## src/rtl/and_edge_counter.sv

```systemverilog
// and_edge_counter: counts rising edges of and_in over fixed windows of
// WINDOW cycles and offers each window's count through a one-deep
// valid/ready report slot. A report that closes while the slot is still
// occupied and not being accepted is dropped and latches a sticky overflow.
module and_edge_counter #(
  parameter int unsigned WINDOW = 16,
  parameter int unsigned CW     = 8
) (
  input  logic          clock,
  input  logic          reset,
  input  logic          and_in,
  output logic [CW-1:0] report_data,
  output logic          report_valid,
  input  logic          report_ready,
  output logic          overflow
);

  localparam int unsigned WW = (WINDOW > 1) ? $clog2(WINDOW) : 1;
  localparam logic [WW-1:0] WCNT_LAST = WW'(WINDOW - 1);
  localparam logic [CW-1:0] ACC_MAX   = '1;

  typedef enum logic {
    EMPTY = 1'b0,
    FULL  = 1'b1
  } state_e;

  logic          prev_q, prev_d;
  logic [WW-1:0] wcnt_q, wcnt_d;
  logic [CW-1:0] acc_q, acc_d;
  state_e        state_q, state_d;
  logic [CW-1:0] data_q, data_d;
  logic          overflow_q, overflow_d;

  logic          edge_hit;
  logic          close;
  logic [CW-1:0] close_value;

  // Edge detect, window counting, saturating accumulation and report slot.
  always_comb begin
    // NOTE: every signal driven here gets a default first so no path leaves
    // it unassigned; otherwise synthesis would infer a latch.
    prev_d     = and_in;
    wcnt_d     = wcnt_q + WW'(1);
    acc_d      = acc_q;
    state_d    = state_q;
    data_d     = data_q;
    overflow_d = overflow_q;

    edge_hit    = and_in & ~prev_q;
    close       = (wcnt_q == WCNT_LAST);
    // Saturate instead of wrapping so a busy window reports the maximum.
    close_value = (edge_hit && acc_q != ACC_MAX) ? acc_q + CW'(1) : acc_q;

    if (close) begin
      wcnt_d = '0;
      // The edge of the close cycle is already folded into close_value.
      acc_d  = '0;
    end else begin
      acc_d  = close_value;
    end

    unique case (state_q)
      EMPTY: begin
        // report_ready has no meaning while nothing is offered.
        if (close) begin
          data_d  = close_value;
          state_d = FULL;
        end
      end
      FULL: begin
        if (close) begin
          if (report_ready) begin
            // Old report leaves as the new one arrives: no bubble on valid.
            data_d = close_value;
          end else begin
            // Slot still occupied: keep the pending report, drop the new one.
            overflow_d = 1'b1;
          end
        end else if (report_ready) begin
          state_d = EMPTY;
        end
      end
      default: state_d = EMPTY;
    endcase
  end

  // State registers; synchronous reset overrides any close or handshake.
  always_ff @(posedge clock) begin
    // NOTE: non-blocking assignments so every flop samples pre-edge values
    // regardless of statement order.
    if (reset) begin
      prev_q     <= 1'b0;
      wcnt_q     <= '0;
      acc_q      <= '0;
      state_q    <= EMPTY;
      data_q     <= '0;
      overflow_q <= 1'b0;
    end else begin
      prev_q     <= prev_d;
      wcnt_q     <= wcnt_d;
      acc_q      <= acc_d;
      state_q    <= state_d;
      data_q     <= data_d;
      overflow_q <= overflow_d;
    end
  end

  assign report_data  = data_q;
  assign report_valid = (state_q == FULL);
  assign overflow     = overflow_q;

endmodule

```

## config.mk

```make
export PLATFORM = asap7
export DESIGN_NAME = and_edge_counter
export DESIGN_NICKNAME = d
export VERILOG_FILES = /design/src/rtl/and_edge_counter.sv
export SDC_FILE = /design/constraint.sdc
export NUM_CORES = 1
export LEC_CHECK = 0
export BUFFER_PORTS_ARGS = -buffer_cell BUFx4_ASAP7_75t_R
export CAP_MARGIN = 20
export CORE_ASPECT_RATIO = 1.2
export CORE_MARGIN = 1.5
export CORE_UTILIZATION = 30
export CORNER = TC
export CTS_CLUSTER_SIZE = 16
export DETAILED_ROUTE_END_ITERATION = 12
export GPL_TIMING_DRIVEN = 0
export SLEW_MARGIN = 20
export SYNTH_ARGS = -nofsm -noshare
export SYNTH_HDL_FRONTEND = slang
export SYNTH_SLANG_ARGS = --single-unit
```

## constraint.sdc

```tcl
# times in ps, capacitances in fF
create_clock -name clock -period 267 [get_ports clock]
set_clock_uncertainty 10 [all_clocks]
set_input_delay 53.4 -clock clock [delete_from_list [all_inputs] [get_ports clock]]
set_output_delay 53.4 -clock clock [all_outputs]
set_load 2 [all_outputs]
```

**Word level (Yosys, flattened, before mapping)**

Index checks and enable logic that the tools add are counted.

- Flip-flop bits (word level): 23

- Equal/unequal tests: 5
- $add $sub $neg: 2
- Mux-type cells: 9
- Reductions and logical operators: 4
- Bitwise operators: 4

Operator list:

| kind | count |
|---|---|
| 2-to-1 mux 8 bit | 4 |
| case mux 8 bit (2 select lines) | 1 |
| adder 8 x 1 -> 8 bit, second input constant | 1 |
| != test 8 bit, second input constant | 1 |
| AND reduction 3 bit | 2 |
| adder 4 x 1 -> 4 bit, second input constant | 1 |
| == test 4 bit, second input constant | 1 |
| != test 2 bit, second input constant | 2 |
| 2-to-1 mux 1 bit | 3 |
| inverter 1 bit | 3 |
| != test 2 x 1 -> 1 bit, second input constant | 1 |
| case mux 1 bit (2 select lines) | 1 |
| OR reduction 2 bit | 1 |
| bitwise AND 1 bit | 1 |
| logical AND 1 bit | 1 |

**Longest topological paths before layout**

Gate-level depths: netlist of the first run.

- Depth in word-level cells: 7
- Depth in mapped cells: 5
- Mapped depth without buffers: 4

**Least setup slack after synthesis of the first run**

OpenSTA, ideal clock, no wires.

- Path type: register -> register
- From: register wcnt_q[0]
- To: register data_q[5] (netlist: report_data[5])
- Buffers on the path: 1
- Cell stages (with the launch flop): 6
- Period minus slack after synthesis: 254.0 ps
- Slack: 13.0 ps
- Arrival: 223.8 ps
- Cell sequence: DFFHQNx1 -> OR4x1 -> BUFx3 -> NOR2x1 -> AND5x1 -> AO221x2

- Longest elaborated chain between the ends: 3

RTL lines:

| what | RTL line | source |
|---|---|---|
| start: declaration | 28 | `logic [WW-1:0] wcnt_q, wcnt_d;` |
| start signal: assignment | 100 | `wcnt_q <= wcnt_d;` |
| == test 4 bit (*) | 50 | `close = (wcnt_q == WCNT_LAST);` |
| != test 2 bit (no source line) or != test 2 x 1 -> 1 bit (tied branches) | - |  |
| AND reduction 3 bit (no source line) (*) | - |  |
| end signal: assignment | 103 | `data_q <= data_d;` |
| end: declaration | 31 | `logic [CW-1:0] data_q, data_d;` |

Every way passes the cells marked *; elsewhere a longest branch is shown, timed or not.
A chain may end at the register's enable or synchronous reset.

**Worst setup path in the final report of the first run**

- From: register acc_q[1]
- To: register data_q[6] (netlist: report_data[6])

- Longest elaborated chain between the ends: 6

RTL lines:

| what | RTL line | source |
|---|---|---|
| start: declaration | 29 | `logic [CW-1:0] acc_q, acc_d;` |
| start signal: assignment | 94 | `acc_q <= '0;` |
| start signal: assignment | 101 | `acc_q <= acc_d;` |
| branches (longest 2 deep; another with adder 8 x 1 -> 8 bit) | - |  |
| 2-to-1 mux 8 bit (*) | 52 | `close_value = (edge_hit && acc_q != ACC_MAX) ? acc_q + CW'(1) : acc_q;` |
| 2-to-1 mux 8 bit | 72 | `if (report_ready) begin` |
| 2-to-1 mux 8 bit | 71 | `if (close) begin` |
| case mux 8 bit (2 select lines) (*) | 62 | `unique case (state_q)` |

Mark *: on every way between the ends. The select of a mux whose other input is x is not followed.

==> impl_results.md, run 1 <==
- Max cap viols: 0
- DIE HEIGHT: 10.8 um
- Fmax: approximately 3800 MHz
- CTS max path bufs: 2
- H-Tree Depth: 1
- Share of layout cells above drive strength 1: 28.5%
- Post-Syn Area: 15.1 um2
- Avg Inst Size Synth: 0.128 um2
- Hold Path Origin: and_in
- Buf/Inv on CP: 0
- Fin nets: 142
- Type of the worst min-delay path: in2reg
- Wire length per cell: 1.38 um
- Fin crit share: 97.5%
- WHS Path Cells: 2
- Synth Register Bits: 23
- RSZ-0062 raised after global routing: no
- Syn Nets: 122
- Residual DRC: 0
- WP data required: 307 ps
- Layout area overhead: 23.1%
- Seq/Total Area, Yosys: roughly 44%
- Pin count of the biggest net entering global routing: 13
- Leakage: 16.7 nW
- Setup ws final: 6.76 ps
- TritonCTS clock tree: built
- Crit end category: flip-flop
- Min Hold Slack: approximately 17 ps
- Ys Warns: 1
- Final WL: 267 um
- First-pass GRT wire length: 448 um
- Clk sinks: 23
- Clock buffer count from CTS: 3
- Routability cong.: 0.504
- Detailed Place HPWL: 206 um
- Vias in the first global route: 1032
- Core Area: 48.6 um2
- Crit-path slowest cell: DFFHQNx1
- Clock slew at reported path FFs: 40 ps
- Die W: 9.47 um
- Hold Path End: prev_q$_SDFF_PP0_
- Place WS: -3.07 ps
- FF-to-FF setup slack: 7 ps
- Number of setup violations in the final report: 0
- Count of input and output buffers: 13
- DR vias: 1042
- Final Hold Fails: 0
- Fin Setup TNS: 0 ps
- Slowest stage delay, CP: 80 ps
- Worst vdd rail ir drop: 1.78 mV
- Mapped Cells: 118
- Row count: 28
- Total GRT Usage: between 3 and 4%
- Fin. max-slew vios: 0
- Clock Root Buffer: BUFx2
- Skew-Pair Late Insertion Delay: 49 ps
- First drt pass iteration count: 2
- Crit Path Category: reg2reg
- CP top delay family: simple AND/OR/NAND/NOR gates
- Crit path max fanout: 6
- DR vias/cell: 5.40
- Starting DRT DRC Count: 21
- RR Startpoint: acc_q[1]$_SDFF_PP0_
- Initial Util: 31.1%
- Worst Setup Start Kind: flip-flop
- Area after DPL: between 15 and 20 um2
- Power density over the cells: 8940 nW/um2
- Grt total ovfl: 0
- Capturing point of the worst reg2reg path: report_data[6]$_SDFFE_PP0P_
- Slew margin rel.: between 80% and 90%
- Die area: between 100 and 150 um2
- Worst-margin pin slew: 59.5 ps
- Ant diodes: 0
- Final instance area: 18.6 um2
- Status: completed
- I/O pin cnt: 14
- CP Cell Sequence: OR4x2, OR4x1, OR3x1, AO32x1
- Antenna Nets Post-Route: 0
- Period minus WS final: approximately 260 ps
- Worst EP arrival: 301 ps
- Post-synth cell types: 24
- Worst reg2reg path depth: 4
-- layout make-up --
type	count	area (um2)
fill	260	30.0
clock buffer	4	0.292
timing repair buffer	15	1.50
buffer	3	0.233
tap	56	1.63
sequential	23	6.71
inverter	17	0.744
multi-input combinational	75	7.46
-- worst reg2reg max path, stage by stage (launching register included) --
cell and delay, ps:
DFFHQNx1 80, OR4x2 57, OR4x1 48, OR3x1 35
AO32x1 31
-- what timing repair did --
item	4_1_cts	5_1_grt
hold endpoints to repair	0	0
gates resized for setup	1	0
hold buffers	0	0
setup endpoints to repair	1	0
setup buffers	2	0
-- placed cells by master, fill, tap and decap left out, drive strengths merged, types with 2 or more instances in the layout --
cell,Yosys,final
DFFHQN,23,23
BUF,3,22
INV,17,17
NOR2,12,12
NAND2,8,8
AND3,8,8
AND2,7,7
OR4,7,7
AO21,5,5
OR3,5,5
AOI21,4,4
OAI21,4,4
AO32,3,3
AND4,2,2
OR2,2,2
OA21,2,2
-- worst max-delay path by stage --
stage,end,slack (ps),cells past startpoint,startpoint
after floorplan,report_data[5]$_SDFFE_PP0P_,13,5,wcnt_q[0]$_SDFF_PP0_
after global placement,report_data[5]$_SDFFE_PP0P_,0.4,5,wcnt_q[0]$_SDFF_PP0_
after global routing,report_data[6]$_SDFFE_PP0P_,3,4,acc_q[1]$_SDFF_PP0_
final,report_data[6]$_SDFFE_PP0P_,7,4,acc_q[1]$_SDFF_PP0_
after detailed placement,report_data[5]$_SDFFE_PP0P_,-3,5,wcnt_q[0]$_SDFF_PP0_
after CTS,report_data[6]$_SDFFE_PP0P_,7,4,acc_q[1]$_SDFF_PP0_
-- cell families after synthesis --
group                  after synthesis  synth area share (%)
AND/OR/NAND/NOR                     53                  32.4
flip-flops                          23                  44.4
AO/OA/AOI/OAI                       20                  14.6
buffers and inverters               20                  6.47
XOR/XNOR                             2                  2.13
-- per-stage QoR --
stage,std cells,total power [W],util [%]
floorplan,118,0.000120,-
global placement,187,0.000122,37.2
detailed placement,187,0.000123,37.2
CTS,193,0.000167,38.2
global route,193,0.000170,38.2
finish,193,0.000166,38.2
-- cell usage after synthesis (all sizes together) --
cell type,instances,share of area [%]
AND4,2,1.4
OR3,5,2.9
OAI21,4,3.1
AND5,1,0.77
OR2,2,1.2
AO21,5,2.9
NOR2,12,7.0
INV,17,4.9
DFFHQN,23,44
XOR2,1,1.1
OR4,7,4.8
AND2,7,4.1
AO32,3,2.3
OA21,2,1.4
AO221,1,1.1
NOR3,1,1.1
AND3,8,4.6
XNOR2,1,1.1
AOI21,4,3.1
OA211,1,0.77
NAND2,8,4.6
BUF,3,1.5
-- registers in the layout, indices dropped and copies added, names as in the netlist --
name,cells
acc_q,8
overflow,1
prev_q,1
report_data,8
report_valid,1
wcnt_q,4
-- report_power, final --
part           internal, W   total, W  switching, W
clock network    0.0000153  0.0000466     0.0000313
logic           0.00000695  0.0000136    0.00000666
registers         0.000103   0.000106    0.00000229
-- layer usage --
metal | vias to the layer above | GRT usage, % | wire [um]
M4 | 9 | 1.78 | 17
M7 | - | 0 | 0
M2 | 564 | 6.69 | 104
M1 | 435 | - | -
M6 | 0 | 0 | 0
M3 | 34 | 7.34 | 138
M5 | 0 | 0.549 | 6
No activity file was read; power rests on OpenSTA's default activity.
==> run 2, diff against run 1 <==
Settings changed: SETUP_SLACK_MARGIN set to 30.0.
==> run 2 against run 1 <==
First-iteration DRC count rose by 81%. Clock power rose by 26%. Combinational power grew 14%. Via count increased by 6.0%. Worst hold slack got worse by 1.0 ps. Global-route usage about the same. Maximum frequency grew 7.2%. Critical path depth did not move. Final cell count up 7.8%. Sequential share of layout area shrank 2.7 points. Highest routed layer unchanged. Die area unchanged.
==> impl_results.md, run 2 (synthesis gave the netlist of run 1 again) <==
- Number of setup violations in the final report: 0 (unchanged)
- Initial Util: 31.1% (unchanged)
- Residual DRC: 0 (unchanged)
- Multi-input gate area: 7.48 um2 (was 7.46 um2)
- Worst EP arrival: 287 ps (was 301 ps)
- Crit end category: flip-flop (unchanged)
- Layout area overhead: 33.1% (was 23.1%)
- Power density over the cells: 8930 nW/um2 (was 8940 nW/um2)
- Count of input and output buffers: 13 (unchanged)
- Fin crit share: 90.9% (was 97.5%)
- Min Hold Slack: 15.7 ps (was 16.7 ps)
- Slowest stage delay, CP: 75 ps (was 80 ps)
- DR vias: 1105 (was 1042)
- Grt total ovfl: 0 (unchanged)
- DR vias/cell: 5.31 (was 5.40)
- Final Hold Fails: 0 (unchanged)
- Highest metal used: M5 (unchanged)
- Pin count of the biggest net entering global routing: 14 (was 13)
- Die W: 9.47 um (unchanged)
- Fin Setup TNS: 0 ps (unchanged)
- Status: completed (unchanged)
- Clock Root Buffer: BUFx2 (unchanged)
- Row count: 28 (unchanged)
- Worst-margin pin slew: 52.2 ps (was 59.5 ps)
- Max cap viols: 0 (unchanged)
- CP Cell Sequence: OR4x2, OR4x1, OR3x1, AO32x1 (unchanged)
- Routed length on M3: 128 um (was 138 um)
- Crit-path slowest cell: DFFHQNx1 (unchanged)
- Antenna Nets Post-Route: 0 (unchanged)
- CTS max path bufs: 2 (unchanged)
- Worst Setup Start Kind: flip-flop (unchanged)
- Vias in the first global route: 1071 (was 1032)
- CP top delay family: simple AND/OR/NAND/NOR gates (unchanged)
- Clk sinks: 23 (unchanged)
- Crit path max fanout: 5 (was 6)
- Clock buffer count from CTS: 3 (unchanged)
- Hold Path Origin: and_in (unchanged)
- Hold buffer count at cts: 0 (unchanged)
- Share of layout cells above drive strength 1: 36.2% (was 28.5%)
- Slew margin rel.: 83.7% (was 81.4%)
- Fmax: 4120 MHz (was 3840 MHz)
- Core Area: 48.6 um2 (unchanged)
- Routability cong.: 0.491 (was 0.504)
- M4 WL: 20 um (was 17 um)
- Worst vdd rail ir drop: 1.77 mV (was 1.78 mV)
- RR Startpoint: acc_q[0]$_SDFF_PP0_ (was acc_q[1]$_SDFF_PP0_)
- First drt pass iteration count: 2 (unchanged)
- Fin. max-slew vios: 0 (unchanged)
- FF+latch area: 6.71 um2 (unchanged)
- Buf/Inv on CP: 0 (unchanged)
- Leakage: 20.2 nW (was 16.7 nW)
- First-pass GRT wire length: 452 um (was 448 um)
- WP data required: 312 ps (was 307 ps)
- Most frequent cells in the layout: 23 x DFFHQNx1, 17 x INVx1, 17 x BUFx3 (was 23 x DFFHQNx1, 17 x INVx1, 13 x BUFx4)
- TritonCTS clock tree: built (unchanged)
- I/O pin cnt: 14 (unchanged)
- Routed length on M2: 111 um (was 104 um)
- Skew-Pair Late Insertion Delay: 49 ps (about the same)
- Clock slew at reported path FFs: 41 ps (was 40 ps)
- H-Tree Depth: 1 (unchanged)
- Type of the worst min-delay path: in2reg (unchanged)
- Ant diodes: 0 (unchanged)
- Crit Path Category: reg2reg (unchanged)
- Fin nets: 157 (was 142)
- Period minus WS final: 243 ps (was 260 ps)
- DIE HEIGHT: 10.8 um (unchanged)
- RSZ-0062 raised after global routing: yes (was no)
- Die area: 102 um2 (unchanged)
- Wire length per cell: 1.29 um (was 1.38 um)
- Critical Path Start: acc_q[0]$_SDFF_PP0_ (was acc_q[1]$_SDFF_PP0_)
- Final WL: 269 um (was 267 um)
- Fill count: 259 (was 260)
- Starting DRT DRC Count: 38 (was 21)
- Most common cell after layout, fill and taps aside: DFFHQNx1 (unchanged)
- Detailed Place HPWL: 197 um (was 206 um)
- Total GRT Usage: 3.41% (was 3.39%)
==> run 2: changes by cell type in the layout (fill, tap and decap cells not counted), sizes merged <==
cell  change
BUF      +15
==> run 2: what timing repair did <==
item	CTS	global route
endpoints found under the setup margin	11	8
setup buffers	13	4
hold endpoints to repair	0	0
gates resized for setup	0	2
pin swaps	2	3
==> run 2: worst register-to-register path: stages (launching register included) <==
cell and delay [ps]:
DFFHQNx1 75, OR4x2 55, OR4x1 43, OR3x1 35, AO32x1 31
==> run 2: stage by stage <==
step	power, W	cells	worst slack [ps]	utilization [%]	cell area [um2]
after global routing	0.000184	208	19.2	41.4	20.1
after floorplan	0.000120	118	23.9	-	15.1
final	0.000179	208	24.2	41.4	20.1
after CTS	0.000180	204	25.8	40.5	19.7
after detailed placement	0.000123	187	12.2	37.3	18.1
after global placement	0.000123	187	14.9	37.3	18.1
==> run 2: report_power, final <==
| part | internal, W | total (W) | switching, W |
|---|---|---|---|
| Clock | 0.0000273 | 0.0000588 | 0.0000314 |
| Sequential | 0.000103 | 0.000105 | 0.00000181 |
| Combinational | 0.00000808 | 0.0000155 | 0.00000738 |
==> run 2: final timing paths <==
path | slack (ps) | cells past startpoint | to
worst min-delay path | 16 | 2 | prev_q$_SDFF_PP0_
worst min register to register | 42 | 1 | overflow$_SDFFE_PP0P_
worst max register to register | 24 | 4 | report_data[6]$_SDFFE_PP0P_
worst max-delay path | 24 | 4 | report_data[6]$_SDFFE_PP0P_
==> run 2: routing by layer <==
metal | track usage [%] | vias to the layer above
M7 | 0 | -
M6 | 0 | 0
M5 | 0.928 | 0
M4 | 1.46 | 8
M3 | 6.96 | 44
M2 | 7.15 | 588
M1 | - | 465
==> run 2: cell type report <==
cell class / instances / share of cell area [%]
Buffer: 3 / 1.45
Clock buffer: 4 / 2.10
Inverter: 17 / 3.70
Multi-Input combinational cell: 75 / 37.2
Sequential cell: 23 / 33.4
Tap cell: 56 / 8.13
Timing Repair Buffer: 30 / 14.0
==> run 3, diff against run 2 <==
Settings changed: ABC_AREA set to 1.
==> run 3 against run 2 <==
Sequential power is 4% higher. Sequential share of layout area shrank 1.8 points. Global-route usage shrank 0.36 points. Utilization shrank 3.6 points. Die area increased by 11%. Critical path depth is 2 higher. Critical endpoint unchanged. Largest cell class unchanged. Largest power group unchanged. Highest routed layer unchanged.
==> impl_results.md, run 3 <==
- Pin count of the biggest net entering global routing: 13 (was 14)
- DR vias/cell: 4.94 (was 5.31)
- Ys Warns: 1 (unchanged)
- Fin Setup TNS: 0 ps (unchanged)
- Layout area overhead: 21.2% (was 33.1%)
- Fmax: 4420 MHz (was 4120 MHz)
- Clock buffer count from CTS: 3 (unchanged)
- Crit Path Category: reg2reg (unchanged)
- DR vias: 1057 (was 1105)
- Synth area leaders: DFFHQNx1 38%, NAND2x1 11%, OAI21x1 8.6% (was DFFHQNx1 44%, NOR2x1 7.0%, INVx1 4.9%)
- TritonCTS clock tree: built (unchanged)
- Hold buffer count at cts: 0 (unchanged)
- Detailed Place HPWL: 223 um (was 197 um)
- Core Area: 56.4 um2 (was 48.6 um2)
- Crit end category: flip-flop (unchanged)
- FF-to-FF setup slack: 41 ps (was 24 ps)
- First drt pass iteration count: 2 (unchanged)
- Leakage: 19.4 nW (was 20.2 nW)
- Worst reg2reg path depth: 6 (was 4)
- Post-Syn Area: 17.6 um2 (was 15.1 um2)
- First-pass GRT wire length: 444 um (was 452 um)
- Most frequent cells in the layout: 22 x NAND2x1, 22 x DFFHQNx1, 18 x INVx1 (was 23 x DFFHQNx1, 17 x INVx1, 17 x BUFx3)
- Vias in the first global route: 1062 (was 1071)
- Crit path max fanout: 4 (was 5)
- Die W: 9.99 um (was 9.47 um)
- Synth top cells by count: 23 x DFFHQNx1, 22 x NAND2x1, 18 x INVx1, 13 x OAI21x1, 12 x NOR2x1 (was 23 x DFFHQNx1, 17 x INVx1, 12 x NOR2x1, 8 x AND3x1, 8 x NAND2x1)
- Fin nets: 159 (was 157)
- CTS max path bufs: 2 (unchanged)
- Ant diodes: 0 (unchanged)
- Fin crit share: 84.8% (was 90.9%)
- Worst vdd rail ir drop: 1.49 mV (was 1.77 mV)
- Type of the worst min-delay path: in2reg (unchanged)
- Hold Path Origin: reset (was and_in)
- Syn Nets: 137 (was 122)
- Max cap viols: 0 (unchanged)
- Skew-Pair Late Insertion Delay: 48 ps (was 49 ps)
- I/O pin cnt: 14 (unchanged)
- Status: completed (unchanged)
- Worst Setup Start Kind: flip-flop (unchanged)
- Die area: 114 um2 (was 102 um2)
- DIE HEIGHT: 11.4 um (was 10.8 um)
- Wire length per cell: 1.25 um (was 1.29 um)
- Avg Inst Size Synth: 0.132 um2 (was 0.128 um2)
- Period minus WS final: 226 ps (was 243 ps)
- Post-synth cell types: 24 (unchanged)
- Capturing point of the worst reg2reg path: report_data[6]$_SDFFE_PP0P_ (unchanged)
- Row count: 30 (was 28)
- H-Tree Depth: 1 (unchanged)
- Antenna Nets Post-Route: 0 (unchanged)
- Final WL: 268 um (was 269 um)
- Initial Util: 31.1% (about the same)
- Slew margin rel.: 81.6% (was 83.7%)
- Yosys top cell area share: 38.2% (was 44.4%)
- Residual DRC: 0 (unchanged)
- Number of setup violations in the final report: 0 (unchanged)
- Share of layout cells above drive strength 1: 30.5% (was 36.2%)
- Share of synthesized flip-flops with an asynchronous set or reset: 0% (unchanged)
- Seq/Total Area, Yosys: 38.2% (was 44.4%)
- RSZ-0062 raised after global routing: no (was yes)
- Synth Register Bits: 23 (unchanged)
- WHS Path Cells: 3 (was 2)
- Routability cong.: 0.496 (was 0.491)
- Worst EP arrival: 252 ps (was 287 ps)
- Starting DRT DRC Count: 11 (was 38)
- Fill count: 291 (was 259)
- WP data required: 293 ps (was 312 ps)
- Grt total ovfl: 0 (unchanged)
- Fin. max-slew vios: 0 (unchanged)
- Hold Path End: report_data[7]$_SDFFE_PP0P_ (was prev_q$_SDFF_PP0_)
- Design Power: 0.000172 W (was 0.000179 W)
- Main synth FF type: DFFHQNx1 (unchanged)
- Final Hold Fails: 0 (unchanged)
- Clk sinks: 23 (unchanged)
- Clock Root Buffer: BUFx2 (unchanged)
- Clock slew at reported path FFs: 38 ps (was 41 ps)
- RR Startpoint: acc_q[2]$_SDFF_PP0_ (was acc_q[0]$_SDFF_PP0_)
- Worst-margin pin slew: 59.0 ps (was 52.2 ps)
- Power density over the cells: 8060 nW/um2 (was 8930 nW/um2)
- Largest area contributor in the synthesized netlist: DFFHQNx1 (unchanged)
- Count of input and output buffers: 13 (unchanged)
- Total GRT Usage: 3.05% (was 3.41%)
- Mapped Cells: 133 (was 118)
- Count leader, synth: DFFHQNx1 (unchanged)
[run 3: layer usage]
metal	wire length, um	vias to the layer above	GRT usage, %	share of wire (%)
M3	147	32	7.16	55
M6	0	0	0	0
M7	0	-	0	0
M4	11	15	0.858	4.1
M5	11	0	1.06	4.1
M1	-	449	-	-
M2	96	561	5.53	36
[run 3: worst max-delay path, stage by stage, from the launching register on]
cell and delay (ps):
DFFHQNx1 81, NOR2x2 30, NAND2x2 22, NOR2x1 20, NAND3x1 19, NAND2x1 17, AOI21x1 14
[run 3: worst max path at each step]
stage	startpoint	end	slack, ps	cells after the start
after floorplan	acc_q[0]$_SDFF_PP0_	report_data[2]$_SDFFE_PP0P_	45	6
after global placement	acc_q[0]$_SDFF_PP0_	report_data[2]$_SDFFE_PP0P_	34	6
after detailed placement	acc_q[0]$_SDFF_PP0_	report_data[2]$_SDFFE_PP0P_	33	6
after CTS	acc_q[0]$_SDFF_PP0_	report_data[6]$_SDFFE_PP0P_	32	6
after global routing	acc_q[2]$_SDFF_PP0_	report_data[5]$_SDFFE_PP0P_	34	6
final	acc_q[2]$_SDFF_PP0_	report_data[6]$_SDFFE_PP0P_	41	6
[run 3: layout make-up]
class                           count  area [um2]  share of cell area, %
Multi-Input combinational cell     87        9.70                   45.5
Inverter                           22        1.09                   5.13
Sequential cell                    23        6.72                   31.6
Tap cell                           60        1.75                   8.21
Buffer                              1      0.0729                  0.342
Clock buffer                        4       0.292                   1.37
Timing Repair Buffer               17        1.68                   7.87
[run 3: where the power goes]
part,switching [W],leakage [nW],internal [W]
combinational,0.0000106,14.0,0.00000731
sequential,0.00000419,5.14,0.000104
clock,0.0000298,0.273,0.0000153
total,0.0000446,19.4,0.000127
[run 3: cells by family (layout without fill, tap and decap cells)]
group                     Yosys count  in the layout  share of synthesized area [%]
and+or+nand+nor                    57             57                           34.5
AOI/OAI and AO/OA                  26             26                           16.9
DFF                                23             23                           38.2
buffers and inverters              23             44                           6.64
xor gates and xnor gates            4              4                           3.73
[run 3: per-stage QoR]
step                cells  area (um2)  hold slack (ps)  worst slack, ps  utilization, %
floorplan             133        17.6             41.8             45.3               -
global placement      206        20.6             43.3             34.2            36.6
detailed placement    206        20.6             44.5             33.0            36.6
CTS                   210        20.9             17.9             31.7            37.1
global route          214        21.3             16.3             34.1            37.8
finish                214        21.3             18.3             40.5            37.8
[run 3: timing repair]
item | 4_1_cts | 5_1_grt
setup buffers | 0 | 4
endpoints found under the setup margin | 0 | 12
gates resized for setup | 0 | 1
